The PDK used here is IHP SG13G2 with a modified .lib file: the timing, capacitance and power values were changed, while the .lef, .gds and wire RC files are unchanged. All results below are for the modified .lib, and differ from what the original PDK gives.

<file path="config.mk">
export PLATFORM = ihp-sg13g2
export DESIGN_NAME = axil_cmd_master
export DESIGN_NICKNAME = d
export VERILOG_FILES = /design/src/rtl/axil_cmd_master.sv
export SDC_FILE = /design/constraint.sdc
export NUM_CORES = 1
export LEC_CHECK = 0
export BUFFER_PORTS_ARGS = -buffer_cell sg13g2_buf_1
export CAP_MARGIN = 30
export CORE_MARGIN = 30
export CORE_UTILIZATION = 45
export CTS_BUF_LIST = sg13g2_buf_16
export DETAILED_ROUTE_END_ITERATION = 6
export GPL_TIMING_DRIVEN = 1
export LIB_FILES = /design/modified/sg13g2_stdcell_typ_1p20V_25C.lib
export PLACE_DENSITY = 0.75
export SLEW_MARGIN = 20
export SYNTH_ARGS = -nofsm -noshare
export SYNTH_HDL_FRONTEND = slang
export SYNTH_SLANG_ARGS = --single-unit
</file>
<file path="constraint.sdc">
create_clock -name aclk -period 3.3 [get_ports aclk]
set_input_delay 0.99 -clock aclk [delete_from_list [all_inputs] [get_ports aclk]]
set_output_delay 0.99 -clock aclk [all_outputs]
set_load 0.02 [all_outputs]
</file>
<file path="src/rtl/axil_cmd_master.sv">
// axil_cmd_master
//   AXI4-Lite single-outstanding master. Converts a valid/ready command stream
//   into AXI-Lite read or write transactions and returns one response per
//   command (response code plus read data).
//
//   Optional feature macro: AXIL_STATS_EN
//     When defined, adds stat_clr and three saturating STAT_W-bit counters:
//     stat_wr_cnt (B handshakes), stat_rd_cnt (R handshakes) and stat_err_cnt
//     (either handshake with a non-OKAY response). stat_clr wins over increments.
//
//   Ports
//     aclk, arst          clock, synchronous active-high reset
//     cmd_*               command stream in (cmd_ready decodes IDLE)
//     rsp_*               response stream out (registered)
//     busy                high whenever the FSM is not IDLE
//     m_aw*, m_w*, m_b*   AXI-Lite write address / data / response channels
//     m_ar*, m_r*         AXI-Lite read address / data channels
//     stat_*              statistics (AXIL_STATS_EN only)
module axil_cmd_master #(
  parameter int unsigned ADDR_W = 32,
  parameter logic [2:0]  PROT   = 3'b000,
  parameter int unsigned STAT_W = 16
) (
  input  logic              aclk,
  input  logic              arst,
  input  logic              cmd_valid,
  output logic              cmd_ready,
  input  logic              cmd_write,
  input  logic [ADDR_W-1:0] cmd_addr,
  input  logic [31:0]       cmd_wdata,
  input  logic [3:0]        cmd_wstrb,
  output logic              rsp_valid,
  input  logic              rsp_ready,
  output logic              rsp_write,
  output logic [1:0]        rsp_resp,
  output logic [31:0]       rsp_rdata,
  output logic              busy,
`ifdef AXIL_STATS_EN
  input  logic              stat_clr,
  output logic [STAT_W-1:0] stat_wr_cnt,
  output logic [STAT_W-1:0] stat_rd_cnt,
  output logic [STAT_W-1:0] stat_err_cnt,
`endif
  output logic [ADDR_W-1:0] m_awaddr,
  output logic [2:0]        m_awprot,
  output logic              m_awvalid,
  input  logic              m_awready,
  output logic [31:0]       m_wdata,
  output logic [3:0]        m_wstrb,
  output logic              m_wvalid,
  input  logic              m_wready,
  input  logic [1:0]        m_bresp,
  input  logic              m_bvalid,
  output logic              m_bready,
  output logic [ADDR_W-1:0] m_araddr,
  output logic [2:0]        m_arprot,
  output logic              m_arvalid,
  input  logic              m_arready,
  input  logic [31:0]       m_rdata,
  input  logic [1:0]        m_rresp,
  input  logic              m_rvalid,
  output logic              m_rready
);

  if (ADDR_W < 3 || STAT_W < 1) begin : g_param_chk
    $error("axil_cmd_master: ADDR_W must be >= 3 and STAT_W >= 1");
  end

  typedef enum logic [2:0] {
    IDLE,
    WR_REQ,
    WR_RESP,
    RD_REQ,
    RD_RESP,
    RSP
  } state_e;

  state_e            state_q, state_d;
  logic [ADDR_W-1:0] m_awaddr_q, m_awaddr_d;
  logic              m_awvalid_q, m_awvalid_d;
  logic [31:0]       m_wdata_q, m_wdata_d;
  logic [3:0]        m_wstrb_q, m_wstrb_d;
  logic              m_wvalid_q, m_wvalid_d;
  logic              m_bready_q, m_bready_d;
  logic [ADDR_W-1:0] m_araddr_q, m_araddr_d;
  logic              m_arvalid_q, m_arvalid_d;
  logic              m_rready_q, m_rready_d;
  logic              aw_done_q, aw_done_d;
  logic              w_done_q, w_done_d;
  logic              rsp_valid_q, rsp_valid_d;
  logic              rsp_write_q, rsp_write_d;
  logic [1:0]        rsp_resp_q, rsp_resp_d;
  logic [31:0]       rsp_rdata_q, rsp_rdata_d;

  // Word-aligned bus address: low two byte-address bits are always zero.
  logic [ADDR_W-1:0] aligned_addr;
  assign aligned_addr = cmd_addr & ~ADDR_W'(3);

  always_comb begin
    state_d     = state_q;
    m_awaddr_d  = m_awaddr_q;
    m_awvalid_d = m_awvalid_q;
    m_wdata_d   = m_wdata_q;
    m_wstrb_d   = m_wstrb_q;
    m_wvalid_d  = m_wvalid_q;
    m_bready_d  = m_bready_q;
    m_araddr_d  = m_araddr_q;
    m_arvalid_d = m_arvalid_q;
    m_rready_d  = m_rready_q;
    aw_done_d   = aw_done_q;
    w_done_d    = w_done_q;
    rsp_valid_d = rsp_valid_q;
    rsp_write_d = rsp_write_q;
    rsp_resp_d  = rsp_resp_q;
    rsp_rdata_d = rsp_rdata_q;

    unique case (state_q)
      IDLE: begin
        if (cmd_valid) begin
          if (cmd_write) begin
            state_d     = WR_REQ;
            m_awaddr_d  = aligned_addr;
            m_awvalid_d = 1'b1;
            m_wdata_d   = cmd_wdata;
            m_wstrb_d   = cmd_wstrb;
            m_wvalid_d  = 1'b1;
            aw_done_d   = 1'b0;
            w_done_d    = 1'b0;
          end else begin
            state_d     = RD_REQ;
            m_araddr_d  = aligned_addr;
            m_arvalid_d = 1'b1;
          end
        end
      end

      WR_REQ: begin
        if (m_awvalid_q && m_awready) begin
          m_awvalid_d = 1'b0;
          aw_done_d   = 1'b1;
        end
        if (m_wvalid_q && m_wready) begin
          m_wvalid_d = 1'b0;
          w_done_d   = 1'b1;
        end
        // The _d flags fold in this cycle's handshakes, so simultaneous
        // AW/W acceptance moves on without an extra cycle.
        if (aw_done_d && w_done_d) begin
          state_d    = WR_RESP;
          m_bready_d = 1'b1;
        end
      end

      WR_RESP: begin
        if (m_bvalid) begin
          state_d     = RSP;
          m_bready_d  = 1'b0;
          rsp_valid_d = 1'b1;
          rsp_write_d = 1'b1;
          rsp_resp_d  = m_bresp;
          rsp_rdata_d = '0;
        end
      end

      RD_REQ: begin
        if (m_arready) begin
          state_d     = RD_RESP;
          m_arvalid_d = 1'b0;
          m_rready_d  = 1'b1;
        end
      end

      RD_RESP: begin
        if (m_rvalid) begin
          state_d     = RSP;
          m_rready_d  = 1'b0;
          rsp_valid_d = 1'b1;
          rsp_write_d = 1'b0;
          rsp_resp_d  = m_rresp;
          rsp_rdata_d = m_rdata;
        end
      end

      RSP: begin
        if (rsp_ready) begin
          state_d     = IDLE;
          rsp_valid_d = 1'b0;
        end
      end

      default: state_d = IDLE;
    endcase
  end

  always_ff @(posedge aclk) begin
    if (arst) begin
      state_q     <= IDLE;
      m_awaddr_q  <= '0;
      m_awvalid_q <= 1'b0;
      m_wdata_q   <= '0;
      m_wstrb_q   <= '0;
      m_wvalid_q  <= 1'b0;
      m_bready_q  <= 1'b0;
      m_araddr_q  <= '0;
      m_arvalid_q <= 1'b0;
      m_rready_q  <= 1'b0;
      aw_done_q   <= 1'b0;
      w_done_q    <= 1'b0;
      rsp_valid_q <= 1'b0;
      rsp_write_q <= 1'b0;
      rsp_resp_q  <= '0;
      rsp_rdata_q <= '0;
    end else begin
      state_q     <= state_d;
      m_awaddr_q  <= m_awaddr_d;
      m_awvalid_q <= m_awvalid_d;
      m_wdata_q   <= m_wdata_d;
      m_wstrb_q   <= m_wstrb_d;
      m_wvalid_q  <= m_wvalid_d;
      m_bready_q  <= m_bready_d;
      m_araddr_q  <= m_araddr_d;
      m_arvalid_q <= m_arvalid_d;
      m_rready_q  <= m_rready_d;
      aw_done_q   <= aw_done_d;
      w_done_q    <= w_done_d;
      rsp_valid_q <= rsp_valid_d;
      rsp_write_q <= rsp_write_d;
      rsp_resp_q  <= rsp_resp_d;
      rsp_rdata_q <= rsp_rdata_d;
    end
  end

`ifdef AXIL_STATS_EN
  logic [STAT_W-1:0] stat_wr_cnt_q, stat_wr_cnt_d;
  logic [STAT_W-1:0] stat_rd_cnt_q, stat_rd_cnt_d;
  logic [STAT_W-1:0] stat_err_cnt_q, stat_err_cnt_d;
  logic              b_hs, r_hs, err_hs;

  assign b_hs   = (state_q == WR_RESP) && m_bvalid;
  assign r_hs   = (state_q == RD_RESP) && m_rvalid;
  assign err_hs = (b_hs && (m_bresp != 2'b00)) || (r_hs && (m_rresp != 2'b00));

  always_comb begin
    stat_wr_cnt_d  = stat_wr_cnt_q;
    stat_rd_cnt_d  = stat_rd_cnt_q;
    stat_err_cnt_d = stat_err_cnt_q;
    if (stat_clr) begin
      stat_wr_cnt_d  = '0;
      stat_rd_cnt_d  = '0;
      stat_err_cnt_d = '0;
    end else begin
      if (b_hs && (stat_wr_cnt_q != '1)) stat_wr_cnt_d = stat_wr_cnt_q + STAT_W'(1);
      if (r_hs && (stat_rd_cnt_q != '1)) stat_rd_cnt_d = stat_rd_cnt_q + STAT_W'(1);
      if (err_hs && (stat_err_cnt_q != '1)) stat_err_cnt_d = stat_err_cnt_q + STAT_W'(1);
    end
  end

  always_ff @(posedge aclk) begin
    if (arst) begin
      stat_wr_cnt_q  <= '0;
      stat_rd_cnt_q  <= '0;
      stat_err_cnt_q <= '0;
    end else begin
      stat_wr_cnt_q  <= stat_wr_cnt_d;
      stat_rd_cnt_q  <= stat_rd_cnt_d;
      stat_err_cnt_q <= stat_err_cnt_d;
    end
  end

  assign stat_wr_cnt  = stat_wr_cnt_q;
  assign stat_rd_cnt  = stat_rd_cnt_q;
  assign stat_err_cnt = stat_err_cnt_q;
`endif

  assign cmd_ready = (state_q == IDLE);
  assign busy      = (state_q != IDLE);

  assign rsp_valid = rsp_valid_q;
  assign rsp_write = rsp_write_q;
  assign rsp_resp  = rsp_resp_q;
  assign rsp_rdata = rsp_rdata_q;

  assign m_awaddr  = m_awaddr_q;
  assign m_awprot  = PROT;
  assign m_awvalid = m_awvalid_q;
  assign m_wdata   = m_wdata_q;
  assign m_wstrb   = m_wstrb_q;
  assign m_wvalid  = m_wvalid_q;
  assign m_bready  = m_bready_q;
  assign m_araddr  = m_araddr_q;
  assign m_arprot  = PROT;
  assign m_arvalid = m_arvalid_q;
  assign m_rready  = m_rready_q;

endmodule

</file>
<file path="ihp-sg13g2_excerpts/config.mk">
# Excerpt of ihp-sg13g2/config.mk
# A value set with ?= is a default, which the design's own settings replace.
export DONT_USE_CELLS += \
sg13g2_lgcp_1 \
sg13g2_sighold \
sg13g2_slgcp_1 \
sg13g2_dfrbp_2
export CORE_MARGIN ?= 17.5
export PLACE_DENSITY ?= 0.65
export MIN_ROUTING_LAYER    ?= Metal2
export MAX_ROUTING_LAYER    ?= Metal5
</file>
<file path="ihp-sg13g2_excerpts/tech.lef">
# Excerpt of ihp-sg13g2/lef/sg13g2_tech.lef
LAYER Metal1
  TYPE ROUTING ;
  DIRECTION HORIZONTAL ;
  PITCH 0.42 ;
  WIDTH 0.16 ;
END Metal1
LAYER Metal2
  TYPE ROUTING ;
  DIRECTION VERTICAL ;
  PITCH 0.48 ;
  WIDTH 0.20 ;
END Metal2
LAYER Metal3
  TYPE ROUTING ;
  DIRECTION HORIZONTAL ;
  PITCH 0.42 ;
  WIDTH 0.20 ;
END Metal3
LAYER Metal4
  TYPE ROUTING ;
  DIRECTION VERTICAL ;
  PITCH 0.48 ;
  WIDTH 0.20 ;
END Metal4
LAYER Metal5
  TYPE ROUTING ;
  DIRECTION HORIZONTAL ;
  PITCH 0.42 ;
  WIDTH 0.20 ;
END Metal5
# Excerpt of ihp-sg13g2/lef/sg13g2_stdcell.lef
SITE CoreSite
  CLASS CORE ;
  SIZE 0.48 BY 3.78 ;
END CoreSite
</file>
<file path="ihp-sg13g2_excerpts/setRC.tcl">
# Excerpt of ihp-sg13g2/setRC.tcl
# kohm/um and pF/um, for estimates until the routed wires are extracted.
set_layer_rc -layer Metal2 -resistance 2.53519E-03 -capacitance 1.69121E-04
set_layer_rc -layer Metal3 -resistance 1.54329E-03 -capacitance 1.82832E-04
set_layer_rc -layer Metal4 -resistance 6.31424E-04 -capacitance 1.66454E-04
set_layer_rc -layer Metal5 -resistance 6.84051E-04 -capacitance 8.57431E-05
set_wire_rc -signal -resistance 2.07259E-03 -capacitance 1.73072E-04
set_wire_rc -clock -resistance 2.48603E-03 -capacitance 1.44812E-04
</file>
<file path="ihp-sg13g2_excerpts/modified/cells.lib">
/* modified .lib (not the original values) */
/* An excerpt, not the whole library; the values are the modified ones that the flow read. Cells:
   for some kinds of gate, the type with the most instances after synthesis (run 1). It also covers
   part of the worst setup path after synthesis (run 1). Some of that path's arcs have their delay
   table, with only the index points near the path's slews and loads. Of an arc's conditions, only
   those that set its delay on the path are kept. The other tables are samples, cut to their first
   index points. Everything else is left out. */
/* /design/modified/sg13g2_stdcell_typ_1p20V_25C.lib (modified) */
library (sg13g2_stdcell_typ_1p20V_25C) {
  delay_model : table_lookup;
  capacitive_load_unit (1,pf);
  leakage_power_unit : "1pW";
  time_unit : "1ns";
  voltage_unit : "1V";
  nom_voltage : 1.2;
  power_lut_template (POWER_7x7ds1) {
    variable_1 : input_transition_time;
    variable_2 : total_output_net_capacitance;
  }
  lu_table_template (TIMING_DELAY_7x7ds1) {
    variable_1 : input_net_transition;
    variable_2 : total_output_net_capacitance;
  }
  power_lut_template (passive_POWER_7x1ds1) {
    variable_1 : input_transition_time;
  }
  cell (sg13g2_a21o_1) {
    area : 12.7008;
    pin (X) {
      direction : "output";
      function : "((A1*A2)+B1)";
      timing () {
        related_pin : "A2";
        timing_sense : positive_unate;
        timing_type : combinational;
        when : "!B1";
        cell_fall (TIMING_DELAY_7x7ds1) {
          index_1 ("0.0186, 0.0966");
          index_2 ("0.001, 0.0234, 0.039");
          values ( \
            "0.196078, 0.321814, 0.392365", \
            "0.257018, 0.384037, 0.454467" \
          );
        }
      }
    }
    pin (A1) {
      direction : "input";
      capacitance : 0.00203818;
    }
    pin (A2) {
      direction : "input";
      capacitance : 0.00210551;
    }
    pin (B1) {
      direction : "input";
      capacitance : 0.00197372;
    }
  }
  cell (sg13g2_a21oi_1) {
    area : 9.072;
    cell_leakage_power : 160.268;
    pin (Y) {
      direction : "output";
      function : "!((A1*A2)+B1)";
      internal_power () {
        related_pin : "B1";
        rise_power (POWER_7x7ds1) {
          index_1 ("0.0186, 0.0966");
          index_2 ("0.001, 0.0234");
          values ( \
            "0.00302055, 0.00362321", \
            "0.00294049, 0.00328801" \
          );
        }
      }
    }
    pin (A1) {
      direction : "input";
      capacitance : 0.00226044;
    }
    pin (A2) {
      direction : "input";
      capacitance : 0.00228712;
    }
    pin (B1) {
      direction : "input";
      capacitance : 0.00215872;
    }
  }
  cell (sg13g2_and3_1) {
    area : 12.7008;
    cell_leakage_power : 219.993;
    pin (X) {
      direction : "output";
      function : "(A*B*C)";
      timing () {
        related_pin : "A";
        timing_sense : positive_unate;
        timing_type : combinational;
        cell_rise (TIMING_DELAY_7x7ds1) {
          index_1 ("0.0186, 0.0966");
          index_2 ("0.001, 0.0234");
          values ( \
            "0.106981, 0.196955", \
            "0.144823, 0.235403" \
          );
        }
      }
    }
    pin (A) {
      direction : "input";
      capacitance : 0.00185108;
    }
    pin (B) {
      direction : "input";
      capacitance : 0.00183552;
    }
    pin (C) {
      direction : "input";
      capacitance : 0.00184141;
    }
  }
  cell (sg13g2_buf_1) {
    area : 7.2576;
    cell_leakage_power : 259.245;
    pin (X) {
      direction : "output";
      function : "A";
    }
    pin (A) {
      direction : "input";
      capacitance : 0.00224076;
    }
  }
  cell (sg13g2_buf_4) {
    area : 14.5152;
    pin (X) {
      direction : "output";
      function : "A";
      timing () {
        related_pin : "A";
        timing_sense : positive_unate;
        timing_type : combinational;
        cell_fall (TIMING_DELAY_7x7ds1) {
          index_1 ("0.0186, 0.0966");
          index_2 ("0.001, 0.0936");
          values ( \
            "0.101785, 0.206433", \
            "0.162748, 0.26904" \
          );
        }
      }
    }
    pin (A) {
      direction : "input";
      capacitance : 0.00366513;
    }
  }
  cell (sg13g2_dfrbpq_1) {
    area : 48.9888;
    cell_leakage_power : 597.304;
    pin (Q) {
      direction : "output";
      function : "IQ";
      timing () {
        related_pin : "CLK";
        timing_sense : non_unate;
        timing_type : rising_edge;
        cell_rise (TIMING_DELAY_7x7ds1) {
          index_1 ("0.0186, 0.0966");
          index_2 ("0.001, 0.0234");
          values ( \
            "0.175069, 0.248143", \
            "0.217149, 0.290866" \
          );
        }
      }
    }
    pin (CLK) {
      direction : "input";
      capacitance : 0.00227114;
      internal_power () {
        rise_power (passive_POWER_7x1ds1) {
          index_1 ("0.0186, 0.0966");
          values ( \
            "0.0115991, 0.0111935" \
          );
        }
      }
    }
    pin (D) {
      direction : "input";
      capacitance : 0.00116409;
    }
    pin (RESET_B) {
      direction : "input";
      capacitance : 0.00417106;
    }
    ff (IQ,IQN) {
      clear : "RESET_B'";
      clocked_on : "CLK";
      next_state : "D";
    }
  }
  cell (sg13g2_inv_1) {
    area : 5.4432;
    cell_leakage_power : 144.907;
    pin (Y) {
      direction : "output";
      function : "!(A)";
      timing () {
        related_pin : "A";
        timing_sense : negative_unate;
        timing_type : combinational;
        cell_rise (TIMING_DELAY_7x7ds1) {
          index_1 ("0.0186, 0.0966, 0.174");
          index_2 ("0.001, 0.0234");
          values ( \
            "0.0242663, 0.100178", \
            "0.0470034, 0.150307", \
            "0.058362, 0.190015" \
          );
        }
      }
    }
    pin (A) {
      direction : "input";
      capacitance : 0.00215059;
    }
  }
  cell (sg13g2_mux2_1) {
    area : 18.144;
    cell_leakage_power : 458.191;
    pin (X) {
      direction : "output";
      function : "(!S*A0)+(S*A1)";
      timing () {
        related_pin : "A0";
        timing_sense : positive_unate;
        timing_type : combinational;
        cell_rise (TIMING_DELAY_7x7ds1) {
          index_1 ("0.0186, 0.0966, 0.174");
          index_2 ("0.001, 0.0234");
          values ( \
            "0.150082, 0.284237", \
            "0.217546, 0.352333", \
            "0.263455, 0.399938" \
          );
        }
      }
    }
    pin (A0) {
      direction : "input";
      capacitance : 0.00264152;
    }
    pin (A1) {
      direction : "input";
      capacitance : 0.00274038;
    }
    pin (S) {
      direction : "input";
      capacitance : 0.00479779;
    }
  }
  cell (sg13g2_nand2_1) {
    area : 7.2576;
    cell_leakage_power : 139.742;
    pin (Y) {
      direction : "output";
      function : "!(A*B)";
      internal_power () {
        related_pin : "B";
        rise_power (POWER_7x7ds1) {
          index_1 ("0.0186, 0.0966, 0.174");
          index_2 ("0.001, 0.0234, 0.039");
          values ( \
            "0.00210997, 0.00226955, 0.00224286", \
            "0.00194495, 0.00212231, 0.00212793", \
            "0.00207079, 0.0020556, 0.00209574" \
          );
        }
      }
    }
    pin (A) {
      direction : "input";
      capacitance : 0.00300137;
    }
    pin (B) {
      direction : "input";
      capacitance : 0.00309724;
    }
  }
  cell (sg13g2_nand3b_1) {
    area : 12.7008;
    pin (Y) {
      direction : "output";
      function : "!(!A_N*B*C)";
      timing () {
        related_pin : "B";
        timing_sense : negative_unate;
        timing_type : combinational;
        cell_fall (TIMING_DELAY_7x7ds1) {
          index_1 ("0.0186, 0.0966");
          index_2 ("0.001, 0.0234, 0.039");
          values ( \
            "0.0916573, 0.313645, 0.465764", \
            "0.132075, 0.368281, 0.521155" \
          );
        }
      }
    }
    pin (A_N) {
      direction : "input";
      capacitance : 0.00231146;
    }
    pin (B) {
      direction : "input";
      capacitance : 0.00309201;
    }
    pin (C) {
      direction : "input";
      capacitance : 0.00310943;
    }
  }
  cell (sg13g2_nor2_1) {
    area : 7.2576;
    cell_leakage_power : 179.115;
    pin (Y) {
      direction : "output";
      function : "!(A+B)";
      timing () {
        related_pin : "B";
        timing_sense : negative_unate;
        timing_type : combinational;
        cell_fall (TIMING_DELAY_7x7ds1) {
          index_1 ("0.0966, 0.174");
          index_2 ("0.001, 0.0234");
          values ( \
            "0.0470842, 0.130561", \
            "0.0594525, 0.168031" \
          );
        }
      }
    }
    pin (A) {
      direction : "input";
      capacitance : 0.00282783;
    }
    pin (B) {
      direction : "input";
      capacitance : 0.00271473;
    }
  }
  cell (sg13g2_o21ai_1) {
    area : 9.072;
    cell_leakage_power : 145.636;
    pin (Y) {
      direction : "output";
      function : "!((A1+A2)*B1)";
      timing () {
        related_pin : "A1";
        timing_sense : negative_unate;
        timing_type : combinational;
        cell_rise (TIMING_DELAY_7x7ds1) {
          index_1 ("0.0186, 0.0966");
          index_2 ("0.001, 0.0234, 0.039");
          values ( \
            "0.138362, 0.462908, 0.685137", \
            "0.197371, 0.529986, 0.752801" \
          );
        }
      }
    }
    pin (A1) {
      direction : "input";
      capacitance : 0.00370871;
    }
    pin (A2) {
      direction : "input";
      capacitance : 0.00367466;
    }
    pin (B1) {
      direction : "input";
      capacitance : 0.00353059;
    }
  }
  cell (sg13g2_or4_1) {
    area : 14.5152;
    cell_leakage_power : 155.136;
    pin (X) {
      direction : "output";
      function : "(A+B+C+D)";
      timing () {
        related_pin : "A";
        timing_sense : positive_unate;
        timing_type : combinational;
        cell_rise (TIMING_DELAY_7x7ds1) {
          index_1 ("0.0186, 0.0966, 0.174");
          index_2 ("0.001, 0.0234");
          values ( \
            "0.0952455, 0.193439", \
            "0.155988, 0.253966", \
            "0.197963, 0.297682" \
          );
        }
      }
    }
    pin (A) {
      direction : "input";
      capacitance : 0.0020444;
    }
    pin (B) {
      direction : "input";
      capacitance : 0.00197275;
    }
    pin (C) {
      direction : "input";
      capacitance : 0.00194687;
    }
    pin (D) {
      direction : "input";
      capacitance : 0.00188201;
    }
  }
  cell (sg13g2_tiehi) {
    area : 7.2576;
    cell_leakage_power : 124.842;
    pin (L_HI) {
      direction : "output";
      function : "1";
    }
  }
}
</file>
(results with the modified .lib)
# ---- The excerpt's cells in the synthesized netlist (run 1)
# cell n total_area_um2
set synth_cells_by_type {}
lappend synth_cells_by_type {nand2_1 199 1444.3}
lappend synth_cells_by_type {dfrbpq_1 142 6956.4}
lappend synth_cells_by_type {a21oi_1 105 952.6}
lappend synth_cells_by_type {nor2_1 43 312.1}
lappend synth_cells_by_type {buf_1 27 196.0}
lappend synth_cells_by_type {buf_4 12 174.2}
lappend synth_cells_by_type {o21ai_1 8 72.6}
lappend synth_cells_by_type {inv_1 8 43.5}
lappend synth_cells_by_type {a21o_1 3 38.1}
lappend synth_cells_by_type {nand3b_1 3 38.1}
lappend synth_cells_by_type {and3_1 2 25.4}
lappend synth_cells_by_type {mux2_1 1 18.1}
lappend synth_cells_by_type {or4_1 1 14.5}
lappend synth_cells_by_type {tiehi 1 7.3}
lappend synth_cells_by_type {{types not in the excerpt (15)} 85 1243.4}
lappend synth_cells_by_type {total 640 11536.5}

# ---- Cell delays on the worst setup path before layout (run 1)
# Ideal clock, no wire load.
dict set report synth_launch {
  path_kind {input-to-reg}
  input_arrival_ns 0.9900
}
# cell pins edges input_slew_ns load_cap_pF arc_delay_ns out_arrival_ns
set synth_arcs {}
lappend synth_arcs {nand3b_1 {B -> Y} {rise -> fall} 0.0000 0.0021 0.0925 1.0825}
lappend synth_arcs {a21o_1 {A2 -> X} {fall -> fall} 0.0768 0.0035 0.2557 1.3382}
lappend synth_arcs {buf_4 {A -> X} {fall -> fall} 0.0575 0.0269 0.1617 1.4999}
lappend synth_arcs {buf_4 {A -> X} {fall -> fall} 0.0593 0.0218 0.1572 1.6571}
lappend synth_arcs {a22oi_1 {B1 -> Y} {fall -> rise} 0.0534 0.0028 0.1586 1.8158}
lappend synth_arcs {nor2_1 {B -> Y} {rise -> fall} 0.1336 0.0012 0.0537 1.8695}
dict set report synth_capture {
  arrival_ns 1.8695
  t_required_ns 3.1558
  slack_ns 1.2863
}

(results with the modified .lib)
==> results.tsv, run 1 <==
metric	value	unit
outcome	complete, but fails checks	
failing checks	fanout limit	
HPWL after DPL	24.96	mm
Setup crit end kind	output port	
Final ANT Viol Nets	0	
max-fanout violation count	1	
Area Growth Syn to Fin	42.35	%
most numerous cell in the Yosys netlist	nand2_1	
Final period util	71.61	%
Core Footprint	25380	um^2
initial antenna violation count	0	
Top Ports	263	
DP Cell Count	1059	
Synth top cells by count	nand2_1 (199), dfrbpq_1 (142), a21oi_1 (105)	
fin. max-slew vios	0	
Synth Register Bits	142	
Die ar.	48460	um^2
Cell Rows	42	
Setup CP Type	reg2out	
Yosys top cell by area	dfrbpq_1	
post-layout min period	2.363	ns
crit-path max cell delay	0.27	ns
main flop type after synthesis	dfrbpq_1	
GRT Total Usage	8.282	%
WL/cell	27.12	um
total clock buffers created by CTS	49	
Metal2 wire length	16.62	mm
Clock Latency Late Sink	0.51	ns
CTS tree	built	
Post-CTS Setup Bufs	0	
setup_tns	0	ns
slowest CP cell	dfrbpq_1	
DRT Pass-1 Iters	4	
ranking of synthesized cells by area	dfrbpq_1 (60%), nand2_1 (13%), a21oi_1 (8.3%)	
Post-Route Utilization	64.72	%
fin cells	1122	
Worst Path Required	2.31	ns
initial DRC count	217	
P_leak	1349	nW
residual DRC count	0	
PortBufs	250	
sequential area share after synthesis	60.30	%
Max Cap Viol	0	
Post-CTS Hold Fix Bufs	0	
vias in the first global route	5897	
critical path fanouts, max	7	
FMAX	0.4232	GHz
largest delay contributor family on the critical path	buffers and inverters	
Syn Area/Cell	18.03	um^2
antenna fix cells	0	
CTS Buffer Depth	3	
nets	1224	
Metal3 wire len	13.07	mm
Post-Route WL	30.43	mm
largest net degree at the start of global routing	17	
gate count of the mapped netlist	640	
die width	220.1	um
CTS resizes	0	
Via Count	5669	
H-tree levels	5	
final hold vios	0	
Fin Clk Skew	0.006895	ns
RSZ-0062 raised after global routing	false	
total power per unit cell area	420.5	nW/um^2
clock root buffer	buf_16	
Buf+Inv Stages, Crit Path	2	
# setup viols final	0	
synth warn	1	
Data arrival, critical path	1.37	ns
fraction of layout cells with a size suffix above 1	5.348	%
GR Overflow Total	0	
CTS clock-pin slew for the worst setup and hold paths	0.03	ns
first-pass GRT wire length	44.54	mm
Cell Area, Synth	11540	um^2
GPL Wtd Cong	0.5724	
Via density	5.053	
well tap count	0	
crit start category	register	
clock sink count	142	
worst slew pin tran	0.4126	ns
Yosys top cell area share	60.30	%
Min-Delay Path Class	reg2reg	
Yosys cell types	29	
crit-path cells	nor3_2 -> inv_1 -> buf_1	
peak supply drop	3.844	mV
Die Ht	220.1	um
DR WL Metal4	737	um
initial core utilization	45.47	%
Rel. slew slack	83.55	%
==> worst min-delay path, delay by kind of cell, from the launching register on <==
family	cells	cell delay, ns
flops	1	0.20
simple gates	2	0.11
==> sequential cells by signal, summed over array words and instances, names as in the netlist, 2 cells and up <==
name,count
m_wstrb,4
rsp_rdata,32
state_q,3
m_wdata,32
m_awaddr,30
m_araddr,30
rsp_resp,2
==> through the flow <==
step	power, mW	area [um^2]	worst slack, ns	hold WS, ns
4_1_cts	6.935	16420	0.8807	0.3554
3_3_place_gp	2.925	14130	0.5639	0.3304
5_1_grt	7.072	16420	0.8255	0.3791
6_report	6.907	16420	0.9370	0.3489
2_1_floorplan	2.835	12630	1.286	0.3132
3_5_place_dp	2.932	14130	0.5597	0.3354
==> cell families after synthesis <==
family / Yosys count / synth area share, %
simple gates: 275 / 18.23
flops: 142 / 60.30
buf+inv: 69 / 8.650
mux: 1 / 0.1573
compound gates: 151 / 12.54
other cells: 2 / 0.1258
==> cells in the final DEF, fill, tap and decap left out, types with 8 or more instances in the layout <==
master    instances
buf_16           49
tielo            10
a22oi_1          34
nand2_1         199
dfrbpq_1        142
inv_1            22
nor3_1           12
nor2_1           43
a21oi_1         105
o21ai_1           8
tiehi           142
buf_1           322
==> area by class of cell <==
type,instances,area [um^2]
Fill cell,1313,8952
Sequential cell,142,6956
Multi-Input combinational cell,427,3569
Timing Repair Buffer,330,2453
Clock buffer,49,2223
Tie cell,152,1103
Clock inverter,14,76.20
Inverter,8,43.55
==> power breakdown <==
part           internal (mW)  switching [mW]
registers               2.54          0.0235
logic                  0.143           0.203
clock network           3.30           0.700
==> worst paths after layout <==
check / from / to / slack, ns / depth (start not counted)
min reg2reg: aw_done_q$_SDFFE_PP0P_ / aw_done_q$_SDFFE_PP0P_ / 0.35 / 2
max: state_q[0]$_SDFFE_PP0P_ / busy / 0.94 / 3
max reg2reg: state_q[1]$_SDFFE_PP0P_ / rsp_rdata[15]$_SDFFE_PP0P_ / 1.07 / 7
min: aw_done_q$_SDFFE_PP0P_ / aw_done_q$_SDFFE_PP0P_ / 0.35 / 2
==> metal layers <==
metal,vias up,part of all wire [%],GRT usage (%)
Metal5,-,0,0
Metal4,0,2.4,0.09897
Metal3,84,43,12.56
Metal2,2539,55,21.41
Metal1,3046,-,-
No activity file was read; power rests on OpenSTA's default activity.
==> inputs of run 2 (changes only) <==
Settings changed: PLACE_DENSITY 0.75 to 0.78.
Clock period 3.3 ns to 2.08 ns, I/O delays scaled along.
(results with the modified .lib)
==> results.tsv, run 2 (synthesis gave the netlist of run 1 again) <==
metric	value	unit	change
outcome	complete, but fails checks		
failing checks	fanout limit		
total clock buffers created by CTS	49		unchanged
largest net degree at the start of global routing	17		unchanged
Data arrival, critical path	1.31	ns	-0.06 ns
DP Cell Count	1064		+0.47%
setup_tns	0	ns	unchanged
max-fanout violation count	1		unchanged
GRT Total Usage	8.121	%	-0.16 points
# setup viols final	0		unchanged
Final ANT Viol Nets	0		unchanged
RR Endpoint	m_wdata[20]$_SDFFE_PP0P_		
peak supply drop	12.84	mV	+230%
initial core utilization	45.47	%	unchanged
Core Footprint	25380	um^2	unchanged
die width	220.1	um	unchanged
r2r worst-path depth	8		+1
fin cells	1129		+0.62%
worst reg-to-reg setup slack	0.22	ns	-0.85 ns
H-tree levels	5		unchanged
fraction of layout cells with a size suffix above 1	7.174	%	+1.8 points
first-pass GRT wire length	43.64	mm	-2.0%
placed inst area	14380	um^2	+1.8%
Worst Path Required	1.46	ns	-0.85 ns
FMAX	0.5171	GHz	
Cell Rows	42		unchanged
worst r2r src	state_q[0]$_SDFFE_PP0P_		
GR Overflow Total	0		unchanged
crit start category	register		
Layout Cell Area excl Fill	16730	um^2	+1.8%
critical path capture point	busy		
GPL Wtd Cong	0.5557		-2.9%
Fin Clk Skew	0.003750	ns	-0.003145 ns
nets	1231		+0.57%
worst slew pin tran	0.4115	ns	-0.001097 ns
Setup CP Type	reg2out		
Die ar.	48460	um^2	unchanged
final hold vios	0		unchanged
total power per unit cell area	658.5	nW/um^2	+57%
Via Count	5682		+0.23%
CTS tree	built		
critical path fanouts, max	8		+1
Max Cap Viol	0		unchanged
Min-Delay Path Class	reg2reg		
Post-CTS Hold Fix Bufs	0		unchanged
commonest non-fill, non-tap cell in the layout	buf_1		
Die Ht	220.1	um	unchanged
PortBufs	250		unchanged
Via density	5.033		-0.39%
Post-Route WL	30.28	mm	-0.47%
Area Growth Syn to Fin	44.96	%	
WL/cell	26.82	um	-1.1%
clock sink count	142		unchanged
vias in the first global route	5831		-1.1%
CTS Buffer Depth	3		unchanged
P_leak	1359	nW	+0.71%
RSZ-0062 raised after global routing	false		
fin. max-slew vios	0		unchanged
residual DRC count	0		unchanged
initial antenna violation count	0		unchanged
Rel. slew slack	83.59	%	about the same
Setup crit end kind	output port		
DRT Pass-1 Iters	4		unchanged
commonest cells after routing, fill and taps aside	buf_1 (310), nand2_1 (199), tiehi (142)		
Final period util	92.97	%	
Clock Latency Late Sink	0.51	ns	about the same
well tap count	0		unchanged
CTS clock-pin slew for the worst setup and hold paths	0.03	ns	about the same
Top Ports	263		unchanged
initial DRC count	287		+32%
HPWL after DPL	24.71	mm	-1.0%
clock root buffer	buf_16		
antenna fix cells	0		unchanged
post-layout min period	1.934	ns	
Critical path origin	state_q[0]$_SDFFE_PP0P_		
==> run 2: cell count changes in the layout (fill, tap and decap cells not counted), sizes merged <==
cell / change
buf: +7
==> run 2: worst min path at each step <==
stage / from / end / slack [ns] / depth (start not counted)
3_3_place_gp: m_bready$_SDFFE_PP0P_ / m_bready$_SDFFE_PP0P_ / 0.33 / 2
4_1_cts: m_bready$_SDFFE_PP0P_ / m_bready$_SDFFE_PP0P_ / 0.35 / 2
3_5_place_dp: m_bready$_SDFFE_PP0P_ / m_bready$_SDFFE_PP0P_ / 0.34 / 2
2_1_floorplan: aw_done_q$_SDFFE_PP0P_ / aw_done_q$_SDFFE_PP0P_ / 0.31 / 2
6_report: aw_done_q$_SDFFE_PP0P_ / aw_done_q$_SDFFE_PP0P_ / 0.35 / 2
5_1_grt: m_bready$_SDFFE_PP0P_ / m_bready$_SDFFE_PP0P_ / 0.37 / 2
==> run 2: cell type report <==
class	instances	area, um^2
Tie cell	152	1103
Multi-Input combinational cell	427	3574
Clock buffer	49	2223
Inverter	8	43.55
Fill cell	1247	8651
Sequential cell	142	6958
Clock inverter	14	76.20
Timing Repair Buffer	337	2747
==> run 2: per-stage QoR <==
step	setup WS [ns]	hold slack [ns]	utilization, %	power, mW
floorplan	0.4323	0.3132	-	4.497
global placement	0.02439	0.3273	56.63	4.691
CTS	0.02443	0.3518	65.74	11.04
global route	0.007367	0.3664	65.91	11.25
detailed placement	-0.04850	0.3416	56.66	4.704
finish	0.1461	0.3453	65.91	11.01
==> run 2: critical path, cell delays in order (launching register included) <==
cell and delay, ns:
dfrbpq_2 0.26, nor3_2 0.21, inv_1 0.11, buf_2 0.23
==> run 2: metal layers <==
| layer | track usage, % | share of wire [%] | vias to the layer above | routed length, um |
|---|---|---|---|---|
| Metal5 | 0 | 0 | - | 0 |
| Metal3 | 12.15 | 42 | 64 | 12780 |
| Metal4 | 0.2339 | 1.5 | 0 | 457 |
| Metal1 | - | - | 3054 | - |
| Metal2 | 21.07 | 56 | 2564 | 17050 |
==> run 2: where the power goes <==
group	internal, mW	switching (mW)
sequential	4.03	0.0378
combinational	0.282	0.330
clock	5.23	1.10
==> run 2: what timing repair did <==
item / 4_1_cts / 5_1_grt
setup endpoints to repair: 1 / 49
pin swaps: 1 / 1
setup buffers: 1 / 1
resized for setup: 0 / 8
==> inputs of run 3 (changes only) <==
Settings changed: CELL_PAD_IN_SITES_DETAIL_PLACEMENT from default to 2, CELL_PAD_IN_SITES_GLOBAL_PLACEMENT from default to 2, CORE_UTILIZATION 45 to 29, PLACE_DENSITY 0.78 to default, PLACE_DENSITY_LB_ADDON from default to 0.1.
(results with the modified .lib)
==> results.tsv, run 3 (synthesis gave the netlist of run 1 again) <==
metric	value	unit	change
outcome	complete, but fails checks		
failing checks	fanout limit		
Tot Pwr	11.07	mW	+0.54%
GPL Wtd Cong	0.5622		+1.2%
CTS Buffer Depth	3		unchanged
Die ar.	67320	um^2	+39%
Post-CTS Hold Fix Bufs	0		unchanged
Final period util	93.28	%	+0.31 points
nets	1229		-0.16%
Post-Route WL	34.76	mm	+15%
HPWL after DPL	28.24	mm	+14%
FMAX	0.5154	GHz	-0.33%
crit-path max cell delay	0.27	ns	about the same
post-layout min period	1.940	ns	+0.006451 ns
total clock buffers created by CTS	49		unchanged
vias in the first global route	6473		+11%
initial antenna violation count	0		unchanged
Final ANT Viol Nets	0		unchanged
commonest non-fill, non-tap cell in the layout	buf_1		
crit start category	register		
final hold vios	0		unchanged
fin. max-slew vios	0		unchanged
fraction of layout cells with a size suffix above 1	8.518	%	+1.3 points
slowest CP cell	dfrbpq_1		
Post-Route Utilization	42.95	%	-23 points
Top Ports	263		unchanged
Core Footprint	39150	um^2	+54%
Fin Clk Skew	0.01768	ns	+0.01393 ns
clock sink count	142		unchanged
DRT Pass-1 Iters	4		unchanged
Critical path origin	state_q[2]$_SDFFE_PP0P_		
initial DRC count	156		-46%
CTS tree	built		
Die Ht	259.5	um	+18%
Data arrival, critical path	1.32	ns	about the same
initial core utilization	29.47	%	-16 points
Metal3 wire len	16.24	mm	+27%
DR WL Metal4	335	um	-27%
die width	259.5	um	+18%
# setup viols final	0		unchanged
CTS clock-pin slew for the worst setup and hold paths	0.04	ns	about the same
total power per unit cell area	658.5	nW/um^2	about the same
Via density	4.978		-1.1%
worst slack at placement	-0.1161	ns	-0.06758 ns
RSZ-0062 raised after global routing	false		
largest net degree at the start of global routing	17		unchanged
worst r2r src	state_q[2]$_SDFFE_PP0P_		
Max Cap Viol	0		unchanged
WL/cell	30.85	um	+15%
commonest cells after routing, fill and taps aside	buf_1 (292), nand2_1 (199), dfrbpq_1 (142), tiehi (142), a21oi_1 (105)		
critical path fanouts, max	7		-1
Cell Rows	52		+24%
setup_tns	0	ns	unchanged
Rel. slew slack	82.58	%	-1.0 points
Worst Path Required	1.46	ns	about the same
Area Growth Syn to Fin	45.75	%	
Worst Hold Launch	m_bready$_SDFFE_PP0P_		
Setup WS post-layout	0.1397	ns	-0.006451 ns
largest delay contributor family on the critical path	buffers and inverters		
max-fanout violation count	1		unchanged
first-pass GRT wire length	51.18	mm	+17%
Setup CP Type	reg2out		
DP Cell Count	1063		-0.094%
Clock Latency Late Sink	0.52	ns	about the same
crit-path cells	nor3_2 -> inv_2 -> buf_2		
H-tree levels	5		unchanged
PortBufs	250		unchanged
FILL cells	2595		+110%
placed inst area	14500	um^2	+0.87%
GR Overflow Total	0		unchanged
GRT Total Usage	6.802	%	-1.3 points
well tap count	0		unchanged
Min-Delay Path Class	reg2reg		
clock root buffer	buf_16		
Buf+Inv Stages, Crit Path	2		unchanged
residual DRC count	0		unchanged
Layout Cell Area excl Fill	16820	um^2	+0.54%
peak supply drop	21.96	mV	+71%
antenna fix cells	0		unchanged
Via Count	5610		-1.3%
final hold slack	0.3417	ns	-0.003605 ns
Setup crit end kind	output port		
Metal2 wire length	18.19	mm	+6.7%
P_leak	3111	nW	+130%
worst reg-to-reg setup slack	0.24	ns	+0.02 ns
fin cells	1127		-0.18%
worst slew pin tran	0.4368	ns	+0.02538 ns
## run 3: layer usage
layer | up-vias | part of all wire [%] | GRT usage [%]
Metal3 | 21 | 47 | 11.54
Metal5 | - | 0 | 0
Metal1 | 3052 | - | -
Metal2 | 2537 | 52 | 16.11
Metal4 | 0 | 0.96 | 0
## run 3: final timing paths
path                               endpoint  depth (start not counted)
hold / removal        m_bready$_SDFFE_PP0P_                          2
setup / recovery                       busy                          3
setup reg to reg  m_awaddr[19]$_SDFFE_PP0P_                          6
hold reg to reg       m_bready$_SDFFE_PP0P_                          2
## run 3: worst reg2reg max path, delay by kind of cell, from the launching register on
kind	cells	stage delay [ns]
buf+inv	2	0.60
flops	1	0.27
simple gates	3	0.67
compound gates	1	0.14
## run 3: timing repair
action	in CTS	in global routing
resized for setup	2	2
pin swaps	1	0
setup endpoints to repair	1	9
setup buffers	1	0
## run 3: final cells by class
cell class,instances,area [um^2],share of cell area [%]
clock buffer,49,2223,13.22
multi-input combinational,427,3569,21.22
timing repair buffer,335,2843,16.91
inverter,8,45.36,0.2697
clock inverter,14,76.20,0.4532
tie,152,1103,6.560
sequential,142,6956,41.37
## run 3: report_power, final
group	total [mW]	switching, mW	internal, mW
logic	0.631	0.339	0.292
registers	4.06	0.0356	4.02
clock network	6.38	1.14	5.24
